===== config.mk =====
export PLATFORM = asap7
export DESIGN_NAME = qos_vc_scheduler_flat
export DESIGN_NICKNAME = d
export VERILOG_FILES = /design/src/rtl/qos_vc_scheduler_pkg.sv /design/src/rtl/qos_vc_scheduler_if.sv /design/src/rtl/qos_vc_scheduler_rot_pick.sv /design/src/rtl/qos_vc_scheduler.sv /design/src/flat_wrapper.sv
export SDC_FILE = /design/constraint.sdc
export NUM_CORES = 1
export LEC_CHECK = 0
export BUFFER_PORTS_ARGS = -buffer_cell BUFx4_ASAP7_75t_R
export CELL_PAD_IN_SITES_DETAIL_PLACEMENT = 1
export CELL_PAD_IN_SITES_GLOBAL_PLACEMENT = 1
export CORE_UTILIZATION = 44
export CORNER = WC
export CTS_CLUSTER_DIAMETER = 5
export DETAILED_ROUTE_END_ITERATION = 12
export GPL_TIMING_DRIVEN = 1
export PLACE_DENSITY_LB_ADDON = 0.1
export SYNTH_ARGS = -nofsm -noshare
export SYNTH_HDL_FRONTEND = slang
export SYNTH_SLANG_ARGS = --single-unit

===== constraint.sdc =====
# times in ps, capacitances in fF
create_clock -name clk -period 1500 [get_ports clk]
set_input_delay 300 -clock clk [delete_from_list [all_inputs] [get_ports clk]]
set_output_delay 300 -clock clk [all_outputs]
set_load 2 [all_outputs]

===== src/rtl/qos_vc_scheduler_pkg.sv =====
`default_nettype none
// ============================================================================
//  Module   : qos_pkg
//  Brief    : Shared modes, sizes and FSM encoding for the QoS VC scheduler.
//  Revision : 1.0
// ============================================================================
package qos_pkg;

   localparam logic [1:0] MODE_STRICT = 2'b00;
   localparam logic [1:0] MODE_RR     = 2'b01;
   localparam logic [1:0] MODE_WRR    = 2'b10;

   localparam int NUM_VC   = 4;
   localparam int VCID_W   = 2;
   localparam int NUM_SLOT = 16;
   localparam int SLOT_W   = 4;
   localparam int TABLE_W  = NUM_SLOT * VCID_W;

   typedef enum logic [0:0] {
      ST_INIT = 1'b0,
      ST_RUN  = 1'b1
   } state_t;

   function automatic logic [NUM_VC-1:0] vc_onehot(input logic [VCID_W-1:0] id);
      logic [NUM_VC-1:0] v;
      v     = '0;
      v[id] = 1'b1;
      return v;
   endfunction

endpackage
`default_nettype wire


===== src/rtl/qos_vc_scheduler_if.sv =====
`default_nettype none
// ============================================================================
//  Module   : qos_vc_scheduler_if
//  Brief    : Config, VC FIFO status/pop and grant signals of the scheduler.
//  Revision : 1.0
// ============================================================================
interface qos_vc_scheduler_if;
   import qos_pkg::*;

   logic                set_init;
   logic [1:0]          sel;
   logic [TABLE_W-1:0]  slot_table;
   logic [NUM_VC-1:0]   vc_empty;
   logic                dest_pause;
   logic [NUM_VC-1:0]   pop;
   logic [VCID_W-1:0]   gnt_id;
   logic                gnt_valid;
   logic                idle;

   modport master (
      input  set_init, sel, slot_table, vc_empty, dest_pause,
      output pop, gnt_id, gnt_valid, idle
   );

   modport slave (
      output set_init, sel, slot_table, vc_empty, dest_pause,
      input  pop, gnt_id, gnt_valid, idle
   );

endinterface
`default_nettype wire


===== src/rtl/qos_vc_scheduler_rot_pick.sv =====
`default_nettype none
// ============================================================================
//  Module   : qos_rot_pick
//  Brief    : Rotating priority encoder: first set req bit at or after start.
//  Revision : 1.0
// ============================================================================
module qos_rot_pick #(
   parameter int N     = 4,
   parameter int IDX_W = $clog2(N)
) (
   input  wire logic [N-1:0]     req,
   input  wire logic [IDX_W-1:0] start,
   output logic                  found,
   output logic [IDX_W-1:0]      idx
);

   logic [IDX_W-1:0] cand;

   // N is a power of two, so the IDX_W-bit add wraps modulo N by itself.
   always_comb begin
      found = 1'b0;
      idx   = start;
      cand  = '0;
      for (int i = 0; i < N; i++) begin
         cand = start + IDX_W'(i);
         if (!found && req[cand]) begin
            found = 1'b1;
            idx   = cand;
         end
      end
   end

endmodule
`default_nettype wire


===== src/rtl/qos_vc_scheduler.sv =====
`default_nettype none
// ============================================================================
//  Module   : qos_vc_scheduler
//  Brief    : Pops one non-empty VC FIFO per cycle (strict / RR / weighted table).
//  Revision : 1.0
// ============================================================================
module qos_vc_scheduler
   import qos_pkg::*;
(
   input  wire logic           clk,
   input  wire logic           rst,
   qos_vc_scheduler_if.master  bus
);

   state_t              state_q, state_d;
   logic [1:0]          mode_q, mode_d;
   logic [TABLE_W-1:0]  table_q, table_d;
   logic [VCID_W-1:0]   rr_ptr_q, rr_ptr_d;
   logic [SLOT_W-1:0]   slot_ptr_q, slot_ptr_d;
   logic [VCID_W-1:0]   gnt_id_q, gnt_id_d;
   logic                gnt_valid_q, gnt_valid_d;

   logic [NUM_VC-1:0]   pop;
   logic                idle;
   logic [NUM_VC-1:0]   vc_req;
   logic [NUM_SLOT-1:0] slot_req;
   logic [VCID_W-1:0]   rr_start;
   logic                rr_found, wrr_found, strict_found, pick_found;
   logic [VCID_W-1:0]   rr_vc, wrr_vc, strict_vc, pick_vc;
   logic [SLOT_W-1:0]   wrr_slot;

   assign vc_req   = ~bus.vc_empty;
   assign rr_start = rr_ptr_q + VCID_W'(1);

   always_comb begin
      slot_req = '0;
      for (int s = 0; s < NUM_SLOT; s++) begin
         slot_req[s] = vc_req[table_q[s*VCID_W +: VCID_W]];
      end
   end

   qos_rot_pick #(.N(NUM_VC)) u_rr_pick (
      .req   (vc_req),
      .start (rr_start),
      .found (rr_found),
      .idx   (rr_vc)
   );

   qos_rot_pick #(.N(NUM_SLOT)) u_wrr_pick (
      .req   (slot_req),
      .start (slot_ptr_q),
      .found (wrr_found),
      .idx   (wrr_slot)
   );

   assign wrr_vc = table_q[wrr_slot*VCID_W +: VCID_W];

   always_comb begin
      strict_vc = '0;
      for (int i = NUM_VC - 1; i >= 0; i--) begin
         if (vc_req[i]) strict_vc = VCID_W'(i);
      end
   end
   assign strict_found = |vc_req;

   always_ff @(posedge clk) begin
      if (rst) begin
         state_q     <= ST_INIT;
         mode_q      <= MODE_STRICT;
         table_q     <= '0;
         rr_ptr_q    <= VCID_W'(NUM_VC - 1);
         slot_ptr_q  <= '0;
         gnt_id_q    <= '0;
         gnt_valid_q <= 1'b0;
      end else begin
         state_q     <= state_d;
         mode_q      <= mode_d;
         table_q     <= table_d;
         rr_ptr_q    <= rr_ptr_d;
         slot_ptr_q  <= slot_ptr_d;
         gnt_id_q    <= gnt_id_d;
         gnt_valid_q <= gnt_valid_d;
      end
   end

   always_comb begin
      state_d     = state_q;
      mode_d      = mode_q;
      table_d     = table_q;
      rr_ptr_d    = rr_ptr_q;
      slot_ptr_d  = slot_ptr_q;
      gnt_id_d    = gnt_id_q;
      gnt_valid_d = 1'b0;
      pop         = '0;
      idle        = (state_q == ST_RUN) && (&bus.vc_empty);

      case (mode_q)
         MODE_RR: begin
            pick_found = rr_found;
            pick_vc    = rr_vc;
         end
         MODE_WRR: begin
            pick_found = wrr_found;
            pick_vc    = wrr_vc;
         end
         default: begin
            pick_found = strict_found;
            pick_vc    = strict_vc;
         end
      endcase

      // Reset gates the pop combinationally so the FIFOs never see a pop while it is held.
      if (!rst && (state_q == ST_RUN) && !bus.dest_pause && !bus.set_init && pick_found) begin
         pop         = vc_onehot(pick_vc);
         gnt_valid_d = 1'b1;
         gnt_id_d    = pick_vc;
         if (mode_q == MODE_RR)  rr_ptr_d   = pick_vc;
         if (mode_q == MODE_WRR) slot_ptr_d = wrr_slot + SLOT_W'(1);
      end

      if (bus.set_init) begin
         state_d    = ST_RUN;
         mode_d     = bus.sel;
         table_d    = bus.slot_table;
         rr_ptr_d   = VCID_W'(NUM_VC - 1);
         slot_ptr_d = '0;
      end
   end

   assign bus.pop       = pop;
   assign bus.idle      = idle;
   assign bus.gnt_id    = gnt_id_q;
   assign bus.gnt_valid = gnt_valid_q;

endmodule
`default_nettype wire

===== src/flat_wrapper.sv =====
// flat-port wrapper written by rule: the top's interface ports become plain ports
module qos_vc_scheduler_flat import qos_pkg::*;
  (clk, rst, bus_set_init, bus_sel, bus_slot_table, bus_vc_empty, bus_dest_pause, bus_pop, bus_gnt_id, bus_gnt_valid, bus_idle);
  qos_vc_scheduler_if bus_i ();
  input  wire logic clk;
  input  wire logic rst;
  input wire logic [$bits(bus_i.set_init)-1:0] bus_set_init;
  input wire logic [$bits(bus_i.sel)-1:0] bus_sel;
  input wire logic [$bits(bus_i.slot_table)-1:0] bus_slot_table;
  input wire logic [$bits(bus_i.vc_empty)-1:0] bus_vc_empty;
  input wire logic [$bits(bus_i.dest_pause)-1:0] bus_dest_pause;
  output wire logic [$bits(bus_i.pop)-1:0] bus_pop;
  output wire logic [$bits(bus_i.gnt_id)-1:0] bus_gnt_id;
  output wire logic [$bits(bus_i.gnt_valid)-1:0] bus_gnt_valid;
  output wire logic [$bits(bus_i.idle)-1:0] bus_idle;
  assign bus_i.set_init = bus_set_init;
  assign bus_i.sel = bus_sel;
  assign bus_i.slot_table = bus_slot_table;
  assign bus_i.vc_empty = bus_vc_empty;
  assign bus_i.dest_pause = bus_dest_pause;
  assign bus_pop = bus_i.pop;
  assign bus_gnt_id = bus_i.gnt_id;
  assign bus_gnt_valid = bus_i.gnt_valid;
  assign bus_idle = bus_i.idle;
  qos_vc_scheduler u_core (.clk(clk), .rst(rst), .bus(bus_i));
endmodule

==> results, run 1 <==
- The number of rows created at floorplan is 51.
- Setup repair after global routing could not meet its margin everywhere.
- Of the synthesized area, sequential elements account for 0.149.
- In this run the remaining antenna-violating nets after routing total 0.
- The total placed instance area is 97.1 um^2.
- The slew at the pin with the worst max-slew slack is 224 ps.
- The final-report max-slew violation count came to 0.
- In the synthesized netlist the async set-or-reset flop fraction comes to 0.
- The first-pass GRT wire length is 3.98 mm.
- Based on the critical path, the design can be clocked at up to 0.638 GHz.
- Once detailed placement completed, the half-perimeter wirelength came to 2.10 mm.
- Clock-pin slew was measured on the worst setup and hold paths at 44 ps.
- The leftover overflow at the end of global routing is 0.
- The sort of element at the start of the critical path is an input pin.
- The number of DRC violations after detailed routing is 0.
- The total negative slack for setup checks is -257 ps.
- The clock latency at the later pin of the worst-skew pair is 88 ps.
- The top-level port count is 50.
- The final reports fail on negative setup slack.
- The slowest stage of the critical path belongs to the cell XNOR2x2_ASAP7_75t_R.
- CTS placed an instance of BUFx4_ASAP7_75t_R at the clock tree root.
- Entering global routing, the biggest net connects 38 pins.
- The critical path data arrival time is 1267 ps.
- The overall power after layout is 0.000108 W.
- The final count of hold timing violations was 0.
- IR analysis of the VDD net gives a maximum drop of 0.681 mV.
- The detailed-routing iteration count for the pre-antenna-repair pass is 4.
- The uppermost signal routing layer after detailed routing is M6.
- Setup violations remaining at the end of the flow were counted as 4.
- The post-detailed-route via-to-cell ratio is 8.15.
- The total wirelength of the detailed-routed design is 2.63 mm.
- The effective utilization at floorplan is 0.449.
- Measured against its own limit, the worst slew margin works out to 0.299.
- The M3 wire length is 1.28 mm.
- TritonCTS built the clock tree.
- The number of buffer and inverter instances along the worst setup path is 5.
- The critical path endpoint category is an output port.
- Counting every instance in the synthesized netlist gives 764.
- After synthesis, the netlist uses 52 different library cells.
- The number of nets in the layout is 940.
- Counting stages on the worst path, the most repeated cell is OA211x2_ASAP7_75t_R.
- A synthesized cell averages 0.113 um^2.
- The worst-case setup slack after placement is -114 ps.
- The standby leakage power is 1360 nW.
- The run finished, with violations left.
- The via count is 8160.
- The tool flagged a number of max-cap violations equal to 0.
- The critical path goes through BUFx12f, INVx8, BUFx12f, OA211x2, OA33x2, OA211x2, OA211x2, AO21x1, OR3x2, OR4x1, BUFx3, OR3x1, AND3x1, AOI21x1, XNOR2x2, OR4x1, OA211x2, AO221x1, OA211x2, BUFx6f.
- The post-route cell area is 102 um^2.
- The global routing usage summed across all routing layers is 0.121.
- The post-synth design cell area is 86.2 um^2.
- The post-synthesis sequential element count is 44.
- The maximum number of buffers from clock root to sink is 2.
- The horizontal die dimension is 16.0 um.
- The number of H-tree branching levels is 2.
- The count of synthesis-stage warnings from yosys is 1.
- For the finished layout, the period the worst path requires is 1567 ps.
- Among cell families on the critical path, the largest total delay comes from compound AO/OA/AOI/OAI gates.
- The repair_antennas step left the layout with diodes totalling 0.
- The overall die area is 256 um^2.
- The detailed-route wire length per cell is 2.63 um.
- Once routing completed, OpenROAD measured the worst setup slack at -66.7 ps.
- The number of I/O port buffers is 49.
- The final clock period utilization by the worst path is 1.04.
- Relative to the synthesized area, the layout overhead comes to 18.7%.
- The die boundary height is 16.0 um.
- The type of the worst setup path is input pin to output port.
- The stage delay of the slowest cell on the critical path is 80 ps.
- The worst clock skew is 5.24 ps.
- The floorplan step defined a core boundary enclosing 192 um^2.
- The CTS sink count is 44.
- The wire length on M4 is 293 um.
- The share of cells above drive strength 1 is 0.515.
- The number of DRC markers in iteration 0 is 243.
- Data on the critical path is required at its endpoint by 1200 ps.
- The synthesized netlist net count is 806.
- The M2 wire length is 990 um.
- The prevailing post-synth register cell is DFFHQNx1_ASAP7_75t_R.
- At the end of routability-driven placement, the weighted congestion stood at 0.645.
- Counting the fill cells in the layout gives 1453.
- Power spread over the standard cell area amounts to 1060 mW/mm^2.
- The worst hold slack is 109 ps.
- The total CTS buffers is 5.
- The via count of the first global-routing pass is 7530.
- In this run the worst hold path is classified as register to register.
- The largest fanout on the critical path is 8.
per-stage QoR:
step	cells	utilization
2_1_floorplan	764	-
3_5_place_dp	968	0.506
4_1_cts	996	0.529
6_report	1001	0.533
5_1_grt	1001	0.533
3_3_place_gp	968	0.506
cells in the mapped netlist (16+ instances only):
cell type,n,area [um^2]
AOI21x1_ASAP7_75t_R,16,1.87
DFFHQNx1_ASAP7_75t_R,44,12.8
AND2x2_ASAP7_75t_R,36,3.15
AO21x1_ASAP7_75t_R,46,4.02
OR3x1_ASAP7_75t_R,52,4.55
OA211x2_ASAP7_75t_R,93,10.8
NAND2x1_ASAP7_75t_R,111,9.71
XNOR2x2_ASAP7_75t_R,18,2.89
OA21x2_ASAP7_75t_R,19,1.94
OA33x2_ASAP7_75t_R,24,3.50
BUFx2_ASAP7_75t_R,56,4.08
INVx1_ASAP7_75t_R,45,1.97
AND3x1_ASAP7_75t_R,34,2.97
state kept, by name (all words and copies together), names as in the netlist:
name	cells
u_core.bus.gnt_valid	1
u_core.state_q	1
u_core.bus.gnt_id	2
u_core.slot_ptr_q	4
u_core.rr_ptr_q	2
u_core.mode_q	2
u_core.table_q	32
cell usage in the layout (no fill, tap or decap), drive strengths merged, types with 4 or more instances in the layout:
cell type  count
AND4          15
NAND3          6
NOR2          12
INV           53
OA31           6
OR4           19
AOI21         16
OA21          19
AND3          34
OR5            4
AO21          47
XNOR2         19
OA211         93
AO221          9
BUF          210
AO22           4
AO33           5
OR3           54
AOI211         6
NOR3           8
AND2          37
OR2           13
OA33          24
DFFHQN        44
OAI21         10
NAND2        114
layout make-up:
type | count | area (um^2) | area share
well taps | 102 | 2.97 | 0.0291
flip-flops and latches | 44 | 12.8 | 0.125
multi-input cells | 592 | 64.7 | 0.633
repair inverters | 1 | 0.0875 | 0.000855
inverters | 50 | 2.49 | 0.0244
clock inverters | 2 | 0.190 | 0.00185
repair buffers | 204 | 18.1 | 0.177
clock buffers | 6 | 0.948 | 0.00926
repair_timing:
item	4_1_cts	5_1_grt
gates resized for setup	39	11
cloned	6	1
hold buffers	0	0
pin swaps	28	25
setup endpoints to repair	4	4
setup buffers	14	4
final timing paths:
kind | startpoint | endpoint | slack (ps) | cells past startpoint
setup / recovery | bus_vc_empty[3] | bus_pop[3] | -67 | 20
hold reg to reg | u_core.state_q | u_core.state_q | 109 | 2
hold / removal | u_core.state_q | u_core.state_q | 109 | 2
setup reg to reg | u_core.slot_ptr_q[1] | u_core.bus.gnt_id[1] | 344 | 19
power by group:
group,internal [W],switching (W)
logic,0.0000291,0.0000255
registers,0.0000287,0.00000262
clock network,0.0000106,0.0000106
total,0.0000684,0.0000387
logic make-up after synthesis:
logic type	after synthesis	share of synthesized area
simple gates	316	0.344
flops	44	0.149
compound gates	253	0.359
buf+inv	131	0.111
xor+xnor	20	0.0372
routing by layer:
layer  up-vias  GRT usage
M1        3101          -
M2        4423      0.280
M3         565      0.248
M4          69     0.0349
M5           2     0.0190
M6           0          0
M7           -          0
worst min-delay path, cell delays in order (launching register included):
cell and delay [ps]:
DFFHQNx1_ASAP7_75t_R 83, INVx1_ASAP7_75t_R 17, OA21x2_ASAP7_75t_R 36
Power figures use the tool's default switching activity.
==> inputs of run 2 (changes only) <==
==> constraint.sdc (replaced) <==
# times in ps, capacitances in fF
create_clock -name clk -period 1430 [get_ports clk]
set_input_delay 286 -clock clk [delete_from_list [all_inputs] [get_ports clk]]
set_output_delay 286 -clock clk [all_outputs]
set_load 2 [all_outputs]
==> run 2 against run 1 <==
Net effect:
- the flow still finishes with violations (negative setup slack)
- worst hold slack gained 2.7 ps
- register-to-register slack worse by 40 ps
- sequential share of layout area barely moved
- critical path depth rose by 1
- non-clock buffer count increased by 8
- power rose by 4.2%
- critical path type unchanged
- highest routed layer is now M5
==> results, run 2 (synthesized netlist as in run 1, its figures left out) <==
- The flow ran to the end, but the final reports show violations.
- The largest fanout on the critical path is 8 (unchanged).
- The effective utilization at floorplan is 0.449 (unchanged).
- The share of cells above drive strength 1 is 0.516 (+0.00101).
- The standby leakage power came to 1380 nW (+1.2%).
- The register area was 12.8 um^2 (unchanged).
- The path class of the tightest hold or removal check is register to register.
- The final clock period utilization by the worst path is 1.07.
- The final count of hold timing violations is 0 (unchanged).
- The number of DRC violations after detailed routing is 0 (unchanged).
- The critical path data arrival time is 1248 ps (-19 ps).
- The post-detailed-route via-to-cell ratio is 8.14 (about the same).
- The highest achievable clock rate is 0.652 GHz.
- The number of flip-flops in the largest register is 32 (unchanged).
- Leaving out fill and tap cells, the most frequent cells in the layout are BUFx2_ASAP7_75t_R, NAND2x1_ASAP7_75t_R, OA211x2_ASAP7_75t_R.
- The leftover overflow at the end of global routing is 0 (unchanged).
- The via count of the first global-routing pass is 7579 (+0.65%).
- The first-pass GRT wire length is 4.08 mm (+2.6%).
- The worst hold slack is 111 ps (+2.67 ps).
- The slew at the pin with the worst max-slew slack is 190 ps (-34.4 ps).
- The total CTS buffers was 5 (unchanged).
- The most numerous cell type found on the critical path is OA211x2_ASAP7_75t_R.
- The number of DRC markers in iteration 0 was 221 (-9.1%).
- The cts-stage hold buffer count was 0 (unchanged).
- The total wirelength of the detailed-routed design is 2.69 mm (+2.2%).
- The final antenna-violating net count is 0 (unchanged).
- The power density normalized to cell area was 1100 mW/mm^2 (+4.2%).
- TritonCTS built the clock tree.
- The number of H-tree branching levels is 2 (unchanged).
- The number of nets in the layout is 946 (+0.64%).
- Walking the worst path, the cells encountered are BUFx12f, INVx8, BUFx4f, OA211x2, OR3x1, AND3x1, OR4x1, BUFx3, AO211x2, OR4x2, OA211x2, OA21x2, AO221x2, AOI21x1, XNOR2x2, OR4x1, OA211x2, AO221x1, BUFx3, AND4x1, BUFx6f.
- The largest registers in the layout are u_core.table_q x32, u_core.slot_ptr_q x4.
- The most frequent standard cell in the layout excluding fill and tap cells is BUFx2_ASAP7_75t_R.
- The number of antenna cells inserted is 0 (unchanged).
- The detailed-route wire length per cell came to 2.67 um (+1.6%).
- The worst clock skew came to 7.37 ps (+2.13 ps).
- The type of the worst setup path is input pin to output port.
- The horizontal die dimension is 16.0 um (unchanged).
- The stage delay of the slowest cell on the critical path is 79 ps (about the same).
- On the critical path, the stage with the largest delay is an instance of XNOR2x2_ASAP7_75t_R.
- The worst-case vdd ir drop is 0.518 mV (-24%).
- The number of I/O port buffers is 49 (unchanged).
- The maximum number of buffers from clock root to sink is 2 (unchanged).
- The die boundary height is 16.0 um (unchanged).
- The final core utilization was 0.533 (about the same).
- The critical path endpoint category is an output port.
- The top-level port count was 50 (unchanged).
- The area growth from synthesis to layout is 18.8% (about the same).
- The clock tree root driver cell is BUFx4_ASAP7_75t_R.
- The checks that failed: negative setup slack.
- The multi-input combinational cell area was 64.1 um^2 (-0.88%).
- The CTS sink count is 44 (unchanged).
- The standard cell core area is 192 um^2 (unchanged).
- The via count is 8201 (+0.50%).
- The final weighted congestion of routability-driven global placement came to 0.621 (-3.8%).
- The overall die area was 256 um^2 (unchanged).
- The worst setup path is launched from an input pin.
- The final setup violation count came to 4 (unchanged).
- The half-perimeter wire length after placement was 2.21 mm (+4.9%).
- The global routing usage summed across all routing layers is 0.124 (+0.00293).
- The detailed-routing iteration count for the pre-antenna-repair pass is 5 (+1).
- The minimum setup slack in the final design was -104 ps (-37.1 ps).
- The clock latency at the later pin of the worst-skew pair is 89 ps (about the same).
- The register with the most flip-flops is u_core.table_q.
- The final-layout fill cell count is 1487 (+2.3%).
- The max-capacitance violation count was 0 (unchanged).
- The normalized max-slew margin is 0.406 (+0.108).
- Setup repair after global routing could not meet its margin everywhere.
- The largest net degree at the start of global routing came to 39 (+2.6%).
- The clock input transition at the sequential cells of the worst setup and hold paths was 45 ps (about the same).
- The critical path data required time is 1144 ps (-56 ps).
- Counting I/O delays and the setup requirement, the final critical path takes 1534 ps.
- The final-report max-slew violation count came to 0 (unchanged).
- The number of rows created at floorplan was 51 (unchanged).
==> run 2: cell type report <==
class                      count  area share
timing repair buffer         212       0.183
inverter                      50      0.0244
clock inverter                 2     0.00185
clock buffer                   6     0.00926
sequential                    44       0.125
tap                          102      0.0291
multi-input combinational    590       0.627
timing repair inverter         1    0.000855
==> run 2: final timing paths <==
| path | startpoint | endpoint | slack, ps | depth (start not counted) |
|---|---|---|---|---|
| hold / removal | u_core.state_q | u_core.state_q | 111 | 2 |
| hold reg to reg | u_core.state_q | u_core.state_q | 111 | 2 |
| setup reg to reg | u_core.slot_ptr_q[1] | u_core.bus.gnt_id[1] | 304 | 19 |
| setup / recovery | bus_vc_empty[3] | bus_pop[2] | -104 | 21 |
==> run 2: per-stage QoR <==
| step | cell area [um^2] | setup WS (ps) | cells | setup TNS (ps) | total power, W |
|---|---|---|---|---|---|
| floorplan | 86.2 | -113 | 764 | -335 | 0.0000737 |
| global placement | 98.5 | -130 | 983 | -479 | 0.0000872 |
| detailed placement | 98.5 | -142 | 983 | -526 | 0.0000882 |
| CTS | 102 | -105 | 1003 | -407 | 0.000112 |
| global route | 102 | -126 | 1007 | -493 | 0.000117 |
| finish | 102 | -104 | 1007 | -409 | 0.000113 |
==> run 2: critical path, delay by kind of cell <==
kind | cells | cell delay, ps
and+or+nand+nor | 6 | 326
xor gates and xnor gates | 1 | 79
AOI/OAI and AO/OA | 8 | 384
buffers and inverters | 6 | 166
==> run 2: what timing repair did <==
action | CTS | global route
cloned | 4 | 0
setup endpoints to repair | 4 | 4
resized for setup | 31 | 8
pin swaps | 29 | 16
setup buffers | 8 | 4
==> run 2: per-layer routing <==
layer  GRT usage  routed length [um]
M2         0.285                1000
M3         0.258                1340
M5        0.0182                  57
M6             0                   0
M4        0.0342                 292
M7             0                   0
==> run 2: power by group <==
part            total, W  leakage, nW  switching (W)  internal [W]
Clock          0.0000223         21.3      0.0000112     0.0000111
Sequential     0.0000330          124     0.00000275     0.0000301
Combinational  0.0000578         1230      0.0000264     0.0000302
Total           0.000113         1380      0.0000403     0.0000714
